### src/rtl/block_mm_scheduler_pkg.sv
// ---------------------------------------------------------------------------
// block_mm_scheduler_pkg
// Shared definitions for the tiled matrix-multiply scheduler and the engines
// it sequences (tile loader, MAC array, store_block).
//   - default geometry (N, Tn), origin width, address-space limit
//   - sched_state_t: scheduler FSM encoding
//   - index slot numbering for the i/j/k tile counters
//   - idx_width(): counter width for NB tiles per dimension
// ---------------------------------------------------------------------------
package block_mm_scheduler_pkg;

    localparam int N_DEFAULT  = 16;
    localparam int TN_DEFAULT = 4;
    localparam int ORIG_W     = 8;     // tile origins live in an 8-bit address space
    localparam int ADDR_SPACE = 256;

    // Slot numbers of the three tile indices in the counter arrays
    localparam int IDX_I  = 0;
    localparam int IDX_J  = 1;
    localparam int IDX_K  = 2;
    localparam int NUM_IDX = 3;

    typedef enum logic [2:0] {
        IDLE,
        LD_REQ,
        LD_WAIT,
        MAC_REQ,
        MAC_WAIT,
        ST_REQ,
        ST_WAIT,
        FIN
    } sched_state_t;

    // Width of a tile index counter; never zero so NB == 1 still elaborates.
    function automatic int idx_width(input int nb);
        return (nb > 1) ? $clog2(nb) : 1;
    endfunction

endpackage

### src/rtl/block_mm_scheduler_if.sv
// ---------------------------------------------------------------------------
// block_mm_scheduler_if
// Control bundle between the scheduler and its environment.
//   start/busy/done          : run request and status
//   ld_*                     : tile loader strobe, A/B tile origins, completion
//   mac_start/acc_clr/mac_done: MAC array strobe, overwrite flag, completion
//   st_*                     : store_block strobe, C tile origin, completion
// master: the scheduler side.  slave: the engines / host side.
// ---------------------------------------------------------------------------
interface block_mm_scheduler_if;
    import block_mm_scheduler_pkg::*;

    logic              start;
    logic              busy;
    logic              done;

    logic              ld_start;
    logic [ORIG_W-1:0] ld_a_row;
    logic [ORIG_W-1:0] ld_a_col;
    logic [ORIG_W-1:0] ld_b_row;
    logic [ORIG_W-1:0] ld_b_col;
    logic              ld_done;

    logic              mac_start;
    logic              acc_clr;
    logic              mac_done;

    logic              st_start;
    logic [ORIG_W-1:0] st_row;
    logic [ORIG_W-1:0] st_col;
    logic              st_done;

    modport master (
        input  start, ld_done, mac_done, st_done,
        output busy, done,
        output ld_start, ld_a_row, ld_a_col, ld_b_row, ld_b_col,
        output mac_start, acc_clr,
        output st_start, st_row, st_col
    );

    modport slave (
        output start, ld_done, mac_done, st_done,
        input  busy, done,
        input  ld_start, ld_a_row, ld_a_col, ld_b_row, ld_b_col,
        input  mac_start, acc_clr,
        input  st_start, st_row, st_col
    );

endinterface

### src/rtl/block_mm_scheduler_tile_index_counter.sv
// ---------------------------------------------------------------------------
// block_mm_scheduler_tile_index_counter
// Nested tile indices: k innermost, then j, then i (row-major C tiles).
// Ports:
//   clk, rst   : clock, asynchronous active-high reset
//   clr_i      : zero all indices (start of a run)
//   inc_k_i    : advance k (caller guarantees k is not last)
//   inc_ij_i   : C tile finished: k=0 and advance j, carrying into i;
//                wraps to (0,0) after the final tile
//   idx_o[3]   : current i/j/k (slots IDX_I/IDX_J/IDX_K)
//   last_o[3]  : index equals NB-1
// clr_i has priority over inc_ij_i, which has priority over inc_k_i.
// ---------------------------------------------------------------------------
module block_mm_scheduler_tile_index_counter
    import block_mm_scheduler_pkg::*;
#(
    parameter int NB    = 4,
    parameter int IDX_W = 2
) (
    input  logic             clk,
    input  logic             rst,
    input  logic             clr_i,
    input  logic             inc_k_i,
    input  logic             inc_ij_i,
    output logic [IDX_W-1:0] idx_o  [NUM_IDX],
    output logic [NUM_IDX-1:0] last_o
);

    localparam logic [IDX_W-1:0] LAST_IDX = IDX_W'(NB - 1);

    logic [IDX_W-1:0] idx_q [NUM_IDX];
    logic [IDX_W-1:0] idx_d [NUM_IDX];
    logic [NUM_IDX-1:0] last;

    genvar gi;
    generate
        for (gi = 0; gi < NUM_IDX; gi++) begin : g_idx
            assign last[gi]  = (idx_q[gi] == LAST_IDX);
            assign idx_o[gi] = idx_q[gi];

            always_ff @(posedge clk or posedge rst) begin
                if (rst) begin
                    idx_q[gi] <= '0;
                end else begin
                    idx_q[gi] <= idx_d[gi];
                end
            end
        end
    endgenerate

    assign last_o = last;

    always_comb begin
        idx_d[IDX_I] = idx_q[IDX_I];
        idx_d[IDX_J] = idx_q[IDX_J];
        idx_d[IDX_K] = idx_q[IDX_K];
        if (clr_i) begin
            idx_d[IDX_I] = '0;
            idx_d[IDX_J] = '0;
            idx_d[IDX_K] = '0;
        end else if (inc_ij_i) begin
            idx_d[IDX_K] = '0;
            if (last[IDX_J]) begin
                idx_d[IDX_J] = '0;
                idx_d[IDX_I] = last[IDX_I] ? '0 : idx_q[IDX_I] + 1'b1;
            end else begin
                idx_d[IDX_J] = idx_q[IDX_J] + 1'b1;
            end
        end else if (inc_k_i) begin
            idx_d[IDX_K] = idx_q[IDX_K] + 1'b1;
        end
    end

endmodule

### src/rtl/block_mm_scheduler.sv
// ---------------------------------------------------------------------------
// block_mm_scheduler
// Sequencer for tiled C = A x B on N x N matrices with Tn x Tn tiles.
// For every C tile (i,j) and every k it requests a load of A(i,k)/B(k,j) and
// a MAC pass (acc_clr on k==0), then stores C(i,j). Owns no datapath.
// Ports:
//   clk      : clock, all state on posedge
//   rst      : asynchronous active-high reset
//   sched_if : block_mm_scheduler_if.master (handshakes, origins, status)
// Strobes are registered one-cycle pulses; origins are index*Tn decoded from
// the registered tile indices, so they hold from a REQ through its WAIT exit.
// ---------------------------------------------------------------------------
module block_mm_scheduler
    import block_mm_scheduler_pkg::*;
#(
    parameter int N  = N_DEFAULT,
    parameter int Tn = TN_DEFAULT
) (
    input  logic                   clk,
    input  logic                   rst,
    block_mm_scheduler_if.master   sched_if
);

    localparam int NB    = N / Tn;
    localparam int IDX_W = idx_width(NB);
    localparam logic [ORIG_W-1:0] TN_O = ORIG_W'(Tn);

    generate
        if (N % Tn != 0) begin : g_bad_tile
            $error("block_mm_scheduler: N must be a multiple of Tn");
        end
        if (N * N > ADDR_SPACE) begin : g_bad_size
            $error("block_mm_scheduler: N*N exceeds the 8-bit address space");
        end
    endgenerate

    sched_state_t       state_q;
    logic               ld_start_q;
    logic               mac_start_q;
    logic               acc_clr_q;
    logic               st_start_q;
    logic               busy_q;
    logic               done_q;

    logic [IDX_W-1:0]   idx [NUM_IDX];
    logic [NUM_IDX-1:0] last;
    logic [ORIG_W-1:0]  orig [NUM_IDX];
    logic               clr_idx;
    logic               inc_k;
    logic               inc_ij;

    // Index updates happen on the same edge the FSM leaves a WAIT state,
    // so the next REQ already sees the new indices.
    assign clr_idx = (state_q == IDLE)     && sched_if.start;
    assign inc_k   = (state_q == MAC_WAIT) && sched_if.mac_done && !last[IDX_K];
    assign inc_ij  = (state_q == ST_WAIT)  && sched_if.st_done;

    block_mm_scheduler_tile_index_counter #(
        .NB    (NB),
        .IDX_W (IDX_W)
    ) u_tile_index_counter (
        .clk      (clk),
        .rst      (rst),
        .clr_i    (clr_idx),
        .inc_k_i  (inc_k),
        .inc_ij_i (inc_ij),
        .idx_o    (idx),
        .last_o   (last)
    );

    // (NB-1)*Tn <= N-Tn < 256, so the 8-bit product never wraps.
    genvar gi;
    generate
        for (gi = 0; gi < NUM_IDX; gi++) begin : g_orig
            assign orig[gi] = ORIG_W'(idx[gi]) * TN_O;
        end
    endgenerate

    always_ff @(posedge clk or posedge rst) begin
        if (rst) begin
            state_q     <= IDLE;
            ld_start_q  <= 1'b0;
            mac_start_q <= 1'b0;
            acc_clr_q   <= 1'b0;
            st_start_q  <= 1'b0;
            busy_q      <= 1'b0;
            done_q      <= 1'b0;
        end else begin
            // Strobes default low: each is raised only on entry to its state.
            ld_start_q  <= 1'b0;
            mac_start_q <= 1'b0;
            acc_clr_q   <= 1'b0;
            st_start_q  <= 1'b0;
            done_q      <= 1'b0;
            case (state_q)
                IDLE: begin
                    if (sched_if.start) begin
                        state_q    <= LD_REQ;
                        ld_start_q <= 1'b1;
                        busy_q     <= 1'b1;
                    end
                end
                LD_REQ: begin
                    state_q <= LD_WAIT;
                end
                LD_WAIT: begin
                    if (sched_if.ld_done) begin
                        state_q     <= MAC_REQ;
                        mac_start_q <= 1'b1;
                        acc_clr_q   <= (idx[IDX_K] == '0);
                    end
                end
                MAC_REQ: begin
                    state_q <= MAC_WAIT;
                end
                MAC_WAIT: begin
                    if (sched_if.mac_done) begin
                        if (last[IDX_K]) begin
                            state_q    <= ST_REQ;
                            st_start_q <= 1'b1;
                        end else begin
                            state_q    <= LD_REQ;
                            ld_start_q <= 1'b1;
                        end
                    end
                end
                ST_REQ: begin
                    state_q <= ST_WAIT;
                end
                ST_WAIT: begin
                    if (sched_if.st_done) begin
                        if (last[IDX_I] && last[IDX_J]) begin
                            state_q <= FIN;
                            done_q  <= 1'b1;
                        end else begin
                            state_q    <= LD_REQ;
                            ld_start_q <= 1'b1;
                        end
                    end
                end
                FIN: begin
                    state_q <= IDLE;
                    busy_q  <= 1'b0;
                end
                default: begin
                    state_q <= IDLE;
                    busy_q  <= 1'b0;
                end
            endcase
        end
    end

    assign sched_if.ld_start  = ld_start_q;
    assign sched_if.mac_start = mac_start_q;
    assign sched_if.acc_clr   = acc_clr_q;
    assign sched_if.st_start  = st_start_q;
    assign sched_if.busy      = busy_q;
    assign sched_if.done      = done_q;

    assign sched_if.ld_a_row  = orig[IDX_I];
    assign sched_if.ld_a_col  = orig[IDX_K];
    assign sched_if.ld_b_row  = orig[IDX_K];
    assign sched_if.ld_b_col  = orig[IDX_J];
    assign sched_if.st_row    = orig[IDX_I];
    assign sched_if.st_col    = orig[IDX_J];

endmodule

### src/flat_wrapper.sv
// flat-port wrapper written by rule: the top's interface ports become plain ports
module block_mm_scheduler_flat import block_mm_scheduler_pkg::*;
#(
    parameter int N  = N_DEFAULT,
    parameter int Tn = TN_DEFAULT
)
  (clk, rst, sched_if_start, sched_if_ld_done, sched_if_mac_done, sched_if_st_done, sched_if_busy, sched_if_done, sched_if_ld_start, sched_if_ld_a_row, sched_if_ld_a_col, sched_if_ld_b_row, sched_if_ld_b_col, sched_if_mac_start, sched_if_acc_clr, sched_if_st_start, sched_if_st_row, sched_if_st_col);
  block_mm_scheduler_if sched_if_i ();
  input  logic clk;
  input  logic rst;
  input wire logic [$bits(sched_if_i.start)-1:0] sched_if_start;
  input wire logic [$bits(sched_if_i.ld_done)-1:0] sched_if_ld_done;
  input wire logic [$bits(sched_if_i.mac_done)-1:0] sched_if_mac_done;
  input wire logic [$bits(sched_if_i.st_done)-1:0] sched_if_st_done;
  output wire logic [$bits(sched_if_i.busy)-1:0] sched_if_busy;
  output wire logic [$bits(sched_if_i.done)-1:0] sched_if_done;
  output wire logic [$bits(sched_if_i.ld_start)-1:0] sched_if_ld_start;
  output wire logic [$bits(sched_if_i.ld_a_row)-1:0] sched_if_ld_a_row;
  output wire logic [$bits(sched_if_i.ld_a_col)-1:0] sched_if_ld_a_col;
  output wire logic [$bits(sched_if_i.ld_b_row)-1:0] sched_if_ld_b_row;
  output wire logic [$bits(sched_if_i.ld_b_col)-1:0] sched_if_ld_b_col;
  output wire logic [$bits(sched_if_i.mac_start)-1:0] sched_if_mac_start;
  output wire logic [$bits(sched_if_i.acc_clr)-1:0] sched_if_acc_clr;
  output wire logic [$bits(sched_if_i.st_start)-1:0] sched_if_st_start;
  output wire logic [$bits(sched_if_i.st_row)-1:0] sched_if_st_row;
  output wire logic [$bits(sched_if_i.st_col)-1:0] sched_if_st_col;
  assign sched_if_i.start = sched_if_start;
  assign sched_if_i.ld_done = sched_if_ld_done;
  assign sched_if_i.mac_done = sched_if_mac_done;
  assign sched_if_i.st_done = sched_if_st_done;
  assign sched_if_busy = sched_if_i.busy;
  assign sched_if_done = sched_if_i.done;
  assign sched_if_ld_start = sched_if_i.ld_start;
  assign sched_if_ld_a_row = sched_if_i.ld_a_row;
  assign sched_if_ld_a_col = sched_if_i.ld_a_col;
  assign sched_if_ld_b_row = sched_if_i.ld_b_row;
  assign sched_if_ld_b_col = sched_if_i.ld_b_col;
  assign sched_if_mac_start = sched_if_i.mac_start;
  assign sched_if_acc_clr = sched_if_i.acc_clr;
  assign sched_if_st_start = sched_if_i.st_start;
  assign sched_if_st_row = sched_if_i.st_row;
  assign sched_if_st_col = sched_if_i.st_col;
  block_mm_scheduler #(.N(N), .Tn(Tn)) u_core (.clk(clk), .rst(rst), .sched_if(sched_if_i));
endmodule
### config.mk
export PLATFORM = ihp-sg13g2
export DESIGN_NAME = block_mm_scheduler_flat
export DESIGN_NICKNAME = d
export VERILOG_FILES = /design/src/rtl/block_mm_scheduler_pkg.sv /design/src/rtl/block_mm_scheduler_if.sv /design/src/rtl/block_mm_scheduler_tile_index_counter.sv /design/src/rtl/block_mm_scheduler.sv /design/src/flat_wrapper.sv
export SDC_FILE = /design/constraint.sdc
export NUM_CORES = 1
export LEC_CHECK = 0
export ABC_AREA = 1
export BUFFER_PORTS_ARGS = -buffer_cell sg13g2_buf_2
export CAP_MARGIN = 20
export CORE_MARGIN = 24
export CORE_UTILIZATION = 41
export DETAILED_ROUTE_END_ITERATION = 10
export PLACE_DENSITY_LB_ADDON = 0.1
export REMOVE_ABC_BUFFERS = 1
export SLEW_MARGIN = 20
export SYNTH_ARGS = -nofsm -noshare
export SYNTH_HDL_FRONTEND = slang
export SYNTH_SLANG_ARGS = --single-unit
export TNS_END_PERCENT = 10
### constraint.sdc
create_clock -name clk -period 0.8 [get_ports clk]
set_input_delay 0.04 -clock clk [delete_from_list [all_inputs] [get_ports clk]]
set_output_delay 0.04 -clock clk [all_outputs]
set_load 0.01 [all_outputs]
==> results of run 1 <==
## what timing repair did
action / CTS / global route
gates resized for setup: 12 / 5
endpoints found under the hold margin: 0 / 0
hold buffers: 0 / 0
setup buffers: 1 / 0
gates cloned: 0 / 0
pin swaps: 4 / 1
endpoints found under the setup margin: 10 / 12
## through the flow
step | std cells | area, um2 | power [W]
after floorplan | 133 | 1630 | 0.00199
after global placement | 179 | 2010 | 0.00248
after detailed placement | 179 | 2010 | 0.00249
after CTS | 186 | 2110 | 0.00282
after global routing | 186 | 2130 | 0.00306
final | 186 | 2130 | 0.00285
## final cells by class
class / count / area [um2]
Inverter: 12 / 68.9
Multi-Input combinational cell: 70 / 621
Sequential cell: 15 / 738
Tie cell: 36 / 261
Fill cell: 228 / 1730
Timing Repair Buffer: 47 / 390
Clock buffer: 5 / 45.4
Clock inverter: 1 / 5.44
## Yosys cell counts
library cell     count  area [um2]
sg13g2_o21ai_1       3        27.2
sg13g2_nand3b_1      1        12.7
sg13g2_nor3_1        4        36.3
sg13g2_inv_1        12        65.3
sg13g2_nor2_2        1        10.9
sg13g2_or2_1         1        9.07
sg13g2_nand2b_1      2        18.1
sg13g2_nand4_1       1        10.9
sg13g2_nand3_1       7        63.5
sg13g2_nand2_1      24         174
sg13g2_nor2b_1       2        18.1
sg13g2_nor4_1        2        21.8
sg13g2_tielo         1        7.26
sg13g2_dfrbpq_1     15         735
sg13g2_xnor2_1       1        14.5
sg13g2_buf_1        42         305
sg13g2_a21oi_1       2        18.1
sg13g2_nor2_1       19         138
## cells by family after synthesis
kind of cell	count (synthesis)	share of synthesized area (%)
xor gates and xnor gates	1	0.861
DFF	15	43.6
other	1	0.431
AOI/OAI and AO/OA	5	2.69
buffers and inverters	54	22.0
and+or+nand+nor	64	30.5
## power groups by stage
stage               clock network [W]  logic (W)  registers (W)
detailed placement                  0    0.00105        0.00144
floorplan                           0   0.000456        0.00153
CTS                          0.000296    0.00109        0.00144
finish                       0.000286    0.00112        0.00144
global placement                    0    0.00104        0.00144
global route                 0.000330    0.00127        0.00146
## sequential cells by signal, indices dropped and copies added (netlist names)
name and cells:
u_core.u_tile_index_counter.idx_o 6, u_core.sched_if.st_start 1, u_core.sched_if.mac_start 1, u_core.sched_if.acc_clr 1
u_core.sched_if.done 1, u_core.state_q 3, u_core.sched_if.busy 1, u_core.sched_if.ld_start 1
## routing by layer
metal   vias to the layer above  share of wire, %  GRT usage, %
Metal5                        -                 0             0
Metal4                        0              0.72             0
Metal3                       10                54          8.70
Metal2                      368                45          9.50
Metal1                      460                 -             -
## final timing paths
kind	from	end	cells after the start
worst min register to register	u_core.sched_if.busy	u_core.sched_if.busy	2
worst max-delay path	u_core.state_q[1]	u_core.state_q[2]	7
min in group asynchronous	rst	u_core.state_q[0]	3
max in group asynchronous	rst	u_core.sched_if.busy	3
worst max register to register	u_core.state_q[1]	u_core.state_q[2]	7
worst min-delay path	sched_if_ld_done	u_core.sched_if.mac_start	3
## critical path: cells and delay by family (launching register included)
family / cells / cell delay [ns]
buffers and inverters: 2 / 0.16
flip-flops: 1 / 0.23
AND/OR/NAND/NOR: 5 / 0.36
==> run summary, run 1 <==
Routing
* **average wire per standard cell** 21.6 um
* **count of unresolved DRC violations after routing** 0
* **DRT Wirelength** 4020 um
* **Metal3 WL post-DR** 2180 um
* **first-pass detailed-route iteration total** 4
* **vias after detailed routing** 838
* **drt via density** 4.51
* **final antenna-violating net count** 0
* **DRC marker count from the first detailed-route iteration** 54
* **amount of wire on Metal4 after detailed routing** 29 um
* **post-route Metal2 wirelength** 1810 um

Logic synthesis
* **count of different cell masters after synthesis** 18
* **yosys synthesis warning count** 1
* **area of the mapped netlist** 1690 um2
* **flip-flop and latch count after synthesis** 15
* **average cell area after synthesis** 12.0 um2
* **instance count of the mapped netlist** 140
* **share of the yosys chip area belonging to registers** 43.6%

Floorplanning
* **standard-cell row count** 16
* **Core Area** 3860 um2
* **number of ports placed on the die boundary** 60
* **starting density of the core** 43.7%
* **Chip Width** 112 um
* **tapcells inserted** 0
* **DIE AREA** 12,600 um2
* **y dimension of the die** 112 um

Clock network
* **number of clock buffers inserted by TritonCTS** 5
* **Root Buffer** sg13g2_buf_2
* **number of sinks handled by clock tree synthesis** 15
* **TritonCTS clock tree** done
* **buffer depth of the longest clock path** 2
* **# H-tree levels** 2
* **worst-skew pair later-pin latency** 0.18 ns
* **CTS clk-pin slew, worst paths** 0.04 ns

Finish
* **leading cell type in the layout, fill and taps excluded** sg13g2_tielo
* **Total Nets Final** 193
* **Synth-to-Final Area Change** 26.4%
* **fraction of final layout cells with drive strength greater than 1** 25.8%
* **antenna cell count** 0
* **commonest non-fill, non-tap cells in the layout** 36 x sg13g2_tielo, 32 x sg13g2_buf_2, 20 x sg13g2_nand2_1, 20 x sg13g2_buf_1, 15 x sg13g2_nor2_1
* **fin util** 55.2%

Worst setup path
* **critical path arrival** 0.92 ns
* **type of the setup path with the least slack** flip-flop to flip-flop
* **peak fanout along the critical path** 4
* **delay of the slowest cell on the worst path** 0.23 ns
* **cell with the largest stage delay on the worst path** sg13g2_dfrbpq_1
* **crit-path cells** nand3_1, buf_2, inv_2, nand2_2, nand3_1, nand2_1, nand2_2
* **critical path startpoint category** flip-flop
* **register-to-register setup slack** -0.06 ns
* **Critical Path End Type** flip-flop
* **critical path required time** 0.86 ns

Timing
* **Max Clk Rate** 1160 MHz
* **max-fanout violation count** 0
* **total of endpoints with negative setup slack in the final report** 9
* **final cycle utilization of the critical path** 108%
* **slew of the pin with the lowest slew margin** 0.204 ns
* **Worst Hold Slack** 0.0496 ns
* **summed negative setup slack over all endpoints** -0.327 ns
* **crit path time final** 0.863 ns
* **crit path setup slack, layout** -0.0627 ns
* **unrepaired setup endpoints after global routing** true
* **tightest slew margin relative to the limit** 91.9%
* **Post-Route Skew** 0.00929 ns
* **final count of hold timing violations** 0
* **max-slew violation count** 0

Pwr
* **switching part of the total power** 31.8%
* **relative contribution of combinational cells to total power** 39.4%
* **Clock Power Share** 10.0%
* **leakage power** 116 nW
* **Switch Pwr** 0.000905 W
* **portion of total power attributed to sequential cells** 50.5%
* **internal portion of total power** 0.00194 W
* **Power Dens Cells** 1340 nW/um2
* **worst voltage drop across the vdd grid** 6320 uV

Global routing
* **grt total ovfl** 0
* **vias in the first global route** 896
* **maximum number of pins on one net before global-route repair** 9
* **global-route wire length before repair** 5850 um
* **GRT Total Usage** 4.54%
* **initial antenna violation count** 0

Job
* **MaxCap Viol Count** 0

Place
* **count of buffers inserted at the top-level ports** 23
* **final weighted congestion in routability-driven placement** 0.580
* **pre-CTS setup slack** -0.130 ns
* **sum of net half-perimeters after detailed placement** 3510 um

Status
* **violations in the final reports** setup timing
* **run status** finished, violations left

Worst hold path
* **class of the worst hold path** input pin to flip-flop

Power figures use the tool's default switching activity.
==> inputs of run 2 (changes only) <==
- ABC_AREA: 1 -> not set
==> run summary, run 2 <==
Logic synthesis
* **most numerous cell in the Yosys netlist** sg13g2_buf_1
* **top cells by area in the synthesized netlist** sg13g2_dfrbpq_1 43%, sg13g2_buf_1 18%, sg13g2_mux2_1 4.2%, sg13g2_buf_8 4.1%, sg13g2_a21oi_1 3.7%
* **average cell area after synthesis** 14.2 um2
* **area of the mapped netlist** 1720 um2
* **flip-flop and latch count after synthesis** 15
* **share of the yosys chip area belonging to registers** 42.6%
* **largest area contributor in the synthesized netlist** sg13g2_dfrbpq_1
* **top_reg_cell synth** sg13g2_dfrbpq_1
* **count of different cell masters after synthesis** 27
* **yosys synthesis warning count** 1
* **instance count of the mapped netlist** 121
* **top cell type's share of synthesized area** 42.6%
* **synth cell count leaders** 42 x sg13g2_buf_1, 15 x sg13g2_dfrbpq_1, 8 x sg13g2_inv_1

Finish
* **Total Nets Final** 167
* **fin util** 53.1%
* **commonest non-fill, non-tap cells in the layout** 36 x sg13g2_tielo, 31 x sg13g2_buf_2, 13 x sg13g2_buf_1, 13 x sg13g2_dfrbpq_1, 9 x sg13g2_inv_1
* **multi-input logic area** 581 um2
* **summed area of non-filler cells in the final layout** 2080 um2
* **Synth-to-Final Area Change** 20.7%
* **flip-flop count of the largest register after layout** 6
* **area taken by flip-flops and latches** 738 um2
* **total of fill cells in the finished design** 226
* **leading cell type in the layout, fill and taps excluded** sg13g2_tielo
* **antenna cell count** 0
* **fraction of final layout cells with drive strength greater than 1** 28.1%

Global routing
* **grt peak-use layer** Metal2
* **maximum number of pins on one net before global-route repair** 9
* **GRT Total Usage** 4.55%
* **initial antenna violation count** 0
* **global-route wire length before repair** 5820 um
* **Metal4 GRT Util** 0%
* **global routing Metal2 resource utilization** 9.37%
* **vias in the first global route** 841
* **grt total ovfl** 0
* **grt Metal3 use** 8.80%

Worst setup path
* **Critical Path End Type** flip-flop
* **start point of the critical path** u_core.state_q[2]
* **type of the setup path with the least slack** flip-flop to flip-flop
* **Critical path destination** u_core.u_tile_index_counter.idx_o[3]
* **reg2reg end** u_core.u_tile_index_counter.idx_o[3]
* **peak fanout along the critical path** 6
* **worst reg2reg startpoint** u_core.state_q[2]
* **register-to-register setup slack** -0.01 ns
* **depth of the most critical reg-to-reg path** 4
* **critical path startpoint category** flip-flop
* **critical path required time** 0.87 ns
* **critical path arrival** 0.88 ns

Timing
* **final cycle utilization of the critical path** 102%
* **final count of hold timing violations** 0
* **crit path time final** 0.813 ns
* **slew of the pin with the lowest slew margin** 0.210 ns
* **Max Clk Rate** 1230 MHz
* **max-fanout violation count** 0
* **summed negative setup slack over all endpoints** -0.0301 ns
* **unrepaired setup endpoints after global routing** true
* **crit path setup slack, layout** -0.0134 ns
* **Post-Route Skew** 0.0108 ns
* **total of endpoints with negative setup slack in the final report** 4
* **max-slew violation count** 0
* **tightest slew margin relative to the limit** 91.6%

Job
* **MaxCap Viol Count** 0

Floorplanning
* **number of ports placed on the die boundary** 60
* **tapcells inserted** 0
* **standard-cell row count** 16
* **Chip Width** 113 um
* **DIE AREA** 12,700 um2
* **y dimension of the die** 113 um
* **starting density of the core** 44.0%
* **Core Area** 3920 um2

Status
* **violations in the final reports** setup timing
* **run status** finished, violations left

Clock network
* **# H-tree levels** 2
* **number of clock buffers inserted by TritonCTS** 5
* **buffer depth of the longest clock path** 2
* **TritonCTS clock tree** done
* **CTS clk-pin slew, worst paths** 0.05 ns
* **worst-skew pair later-pin latency** 0.19 ns
* **number of hold-repair buffers added at the cts stage** 0
* **Root Buffer** sg13g2_buf_2
* **number of sinks handled by clock tree synthesis** 15

Routing
* **drt via density** 4.88
* **first-pass detailed-route iteration total** 4
* **average wire per standard cell** 24.8 um
* **count of unresolved DRC violations after routing** 0
* **final antenna-violating net count** 0
* **vias after detailed routing** 781
* **DRC marker count from the first detailed-route iteration** 40
* **DRT Wirelength** 3980 um

Place
* **final weighted congestion in routability-driven placement** 0.565
* **sum of net half-perimeters after detailed placement** 3320 um
* **count of buffers inserted at the top-level ports** 23
* **post-placement cell area** 1980 um2

Pwr
* **leakage power** 125 nW
* **Power Dens Cells** 1260 nW/um2
* **worst voltage drop across the vdd grid** 9560 uV
* **Overall Power** 0.00263 W

Worst hold path
* **class of the worst hold path** input pin to flip-flop
* **number of cells on the worst hold path** 3

[run 2: worst min path at each step]
stage,slack (ns),end,startpoint
3_5_place_dp,0.22,u_core.sched_if.mac_start,sched_if_ld_done
5_1_grt,0.02,u_core.sched_if.mac_start,sched_if_ld_done
6_report,0.03,u_core.sched_if.mac_start,sched_if_ld_done
2_1_floorplan,0.13,u_core.sched_if.mac_start,sched_if_ld_done
3_3_place_gp,0.21,u_core.sched_if.mac_start,sched_if_ld_done
4_1_cts,0.02,u_core.sched_if.mac_start,sched_if_ld_done
[run 2: kinds of logic (layout without fill, tap and decap cells)]
kind of cell / after synthesis / in the layout / share of synthesized area, %
compound gates: 13 / 13 / 7.79
flops: 15 / 15 / 42.6
other cells: 1 / 36 / 0.421
buf+inv: 53 / 57 / 24.3
simple gates: 34 / 34 / 19.8
mux: 4 / 4 / 4.21
xor+xnor: 1 / 1 / 0.842
[run 2: repair_timing]
item / in CTS / in global routing
setup endpoints to repair: 7 / 10
gates resized for setup: 2 / 5
setup buffers: 0 / 3
pin swaps: 2 / 2
[run 2: where the power goes]
part / internal [W] / switching [W]
combinational: 0.000439 / 0.000511
sequential: 0.00129 / 0.0000908
clock: 0.000127 / 0.000174
total: 0.00186 / 0.000776
[run 2: critical path, cell delays in order, from the launching register on]
cell and delay (ns):
sg13g2_dfrbpq_1 0.19, sg13g2_nor2b_2 0.16, sg13g2_buf_1 0.10, sg13g2_nand3_1 0.09, sg13g2_mux2_1 0.15
[run 2: metal layers]
metal,vias up,wire [um],part of all wire (%)
Metal1,415,-,-
Metal5,-,9,0.23
Metal3,13,2230,56
Metal2,351,1710,43
Metal4,2,25,0.63
[run 2: per-stage QoR]
| stage | instances | hold WS (ns) | setup WS [ns] |
|---|---|---|---|
| 5_1_grt | 160 | 0.0165 | -0.0918 |
| 3_3_place_gp | 151 | 0.215 | -0.0128 |
| 6_report | 160 | 0.0257 | -0.0134 |
| 2_1_floorplan | 111 | 0.134 | -0.0819 |
| 4_1_cts | 157 | 0.0186 | -0.0121 |
| 3_5_place_dp | 151 | 0.217 | -0.00653 |
[run 2: layout make-up]
type / count / share of cell area, %
clock buffer: 5 / 2.18
clock inverter: 1 / 0.262
inverter: 8 / 2.09
multi-input combinational: 52 / 27.9
sequential: 15 / 35.5
tie: 36 / 12.6
timing repair buffer: 43 / 19.5
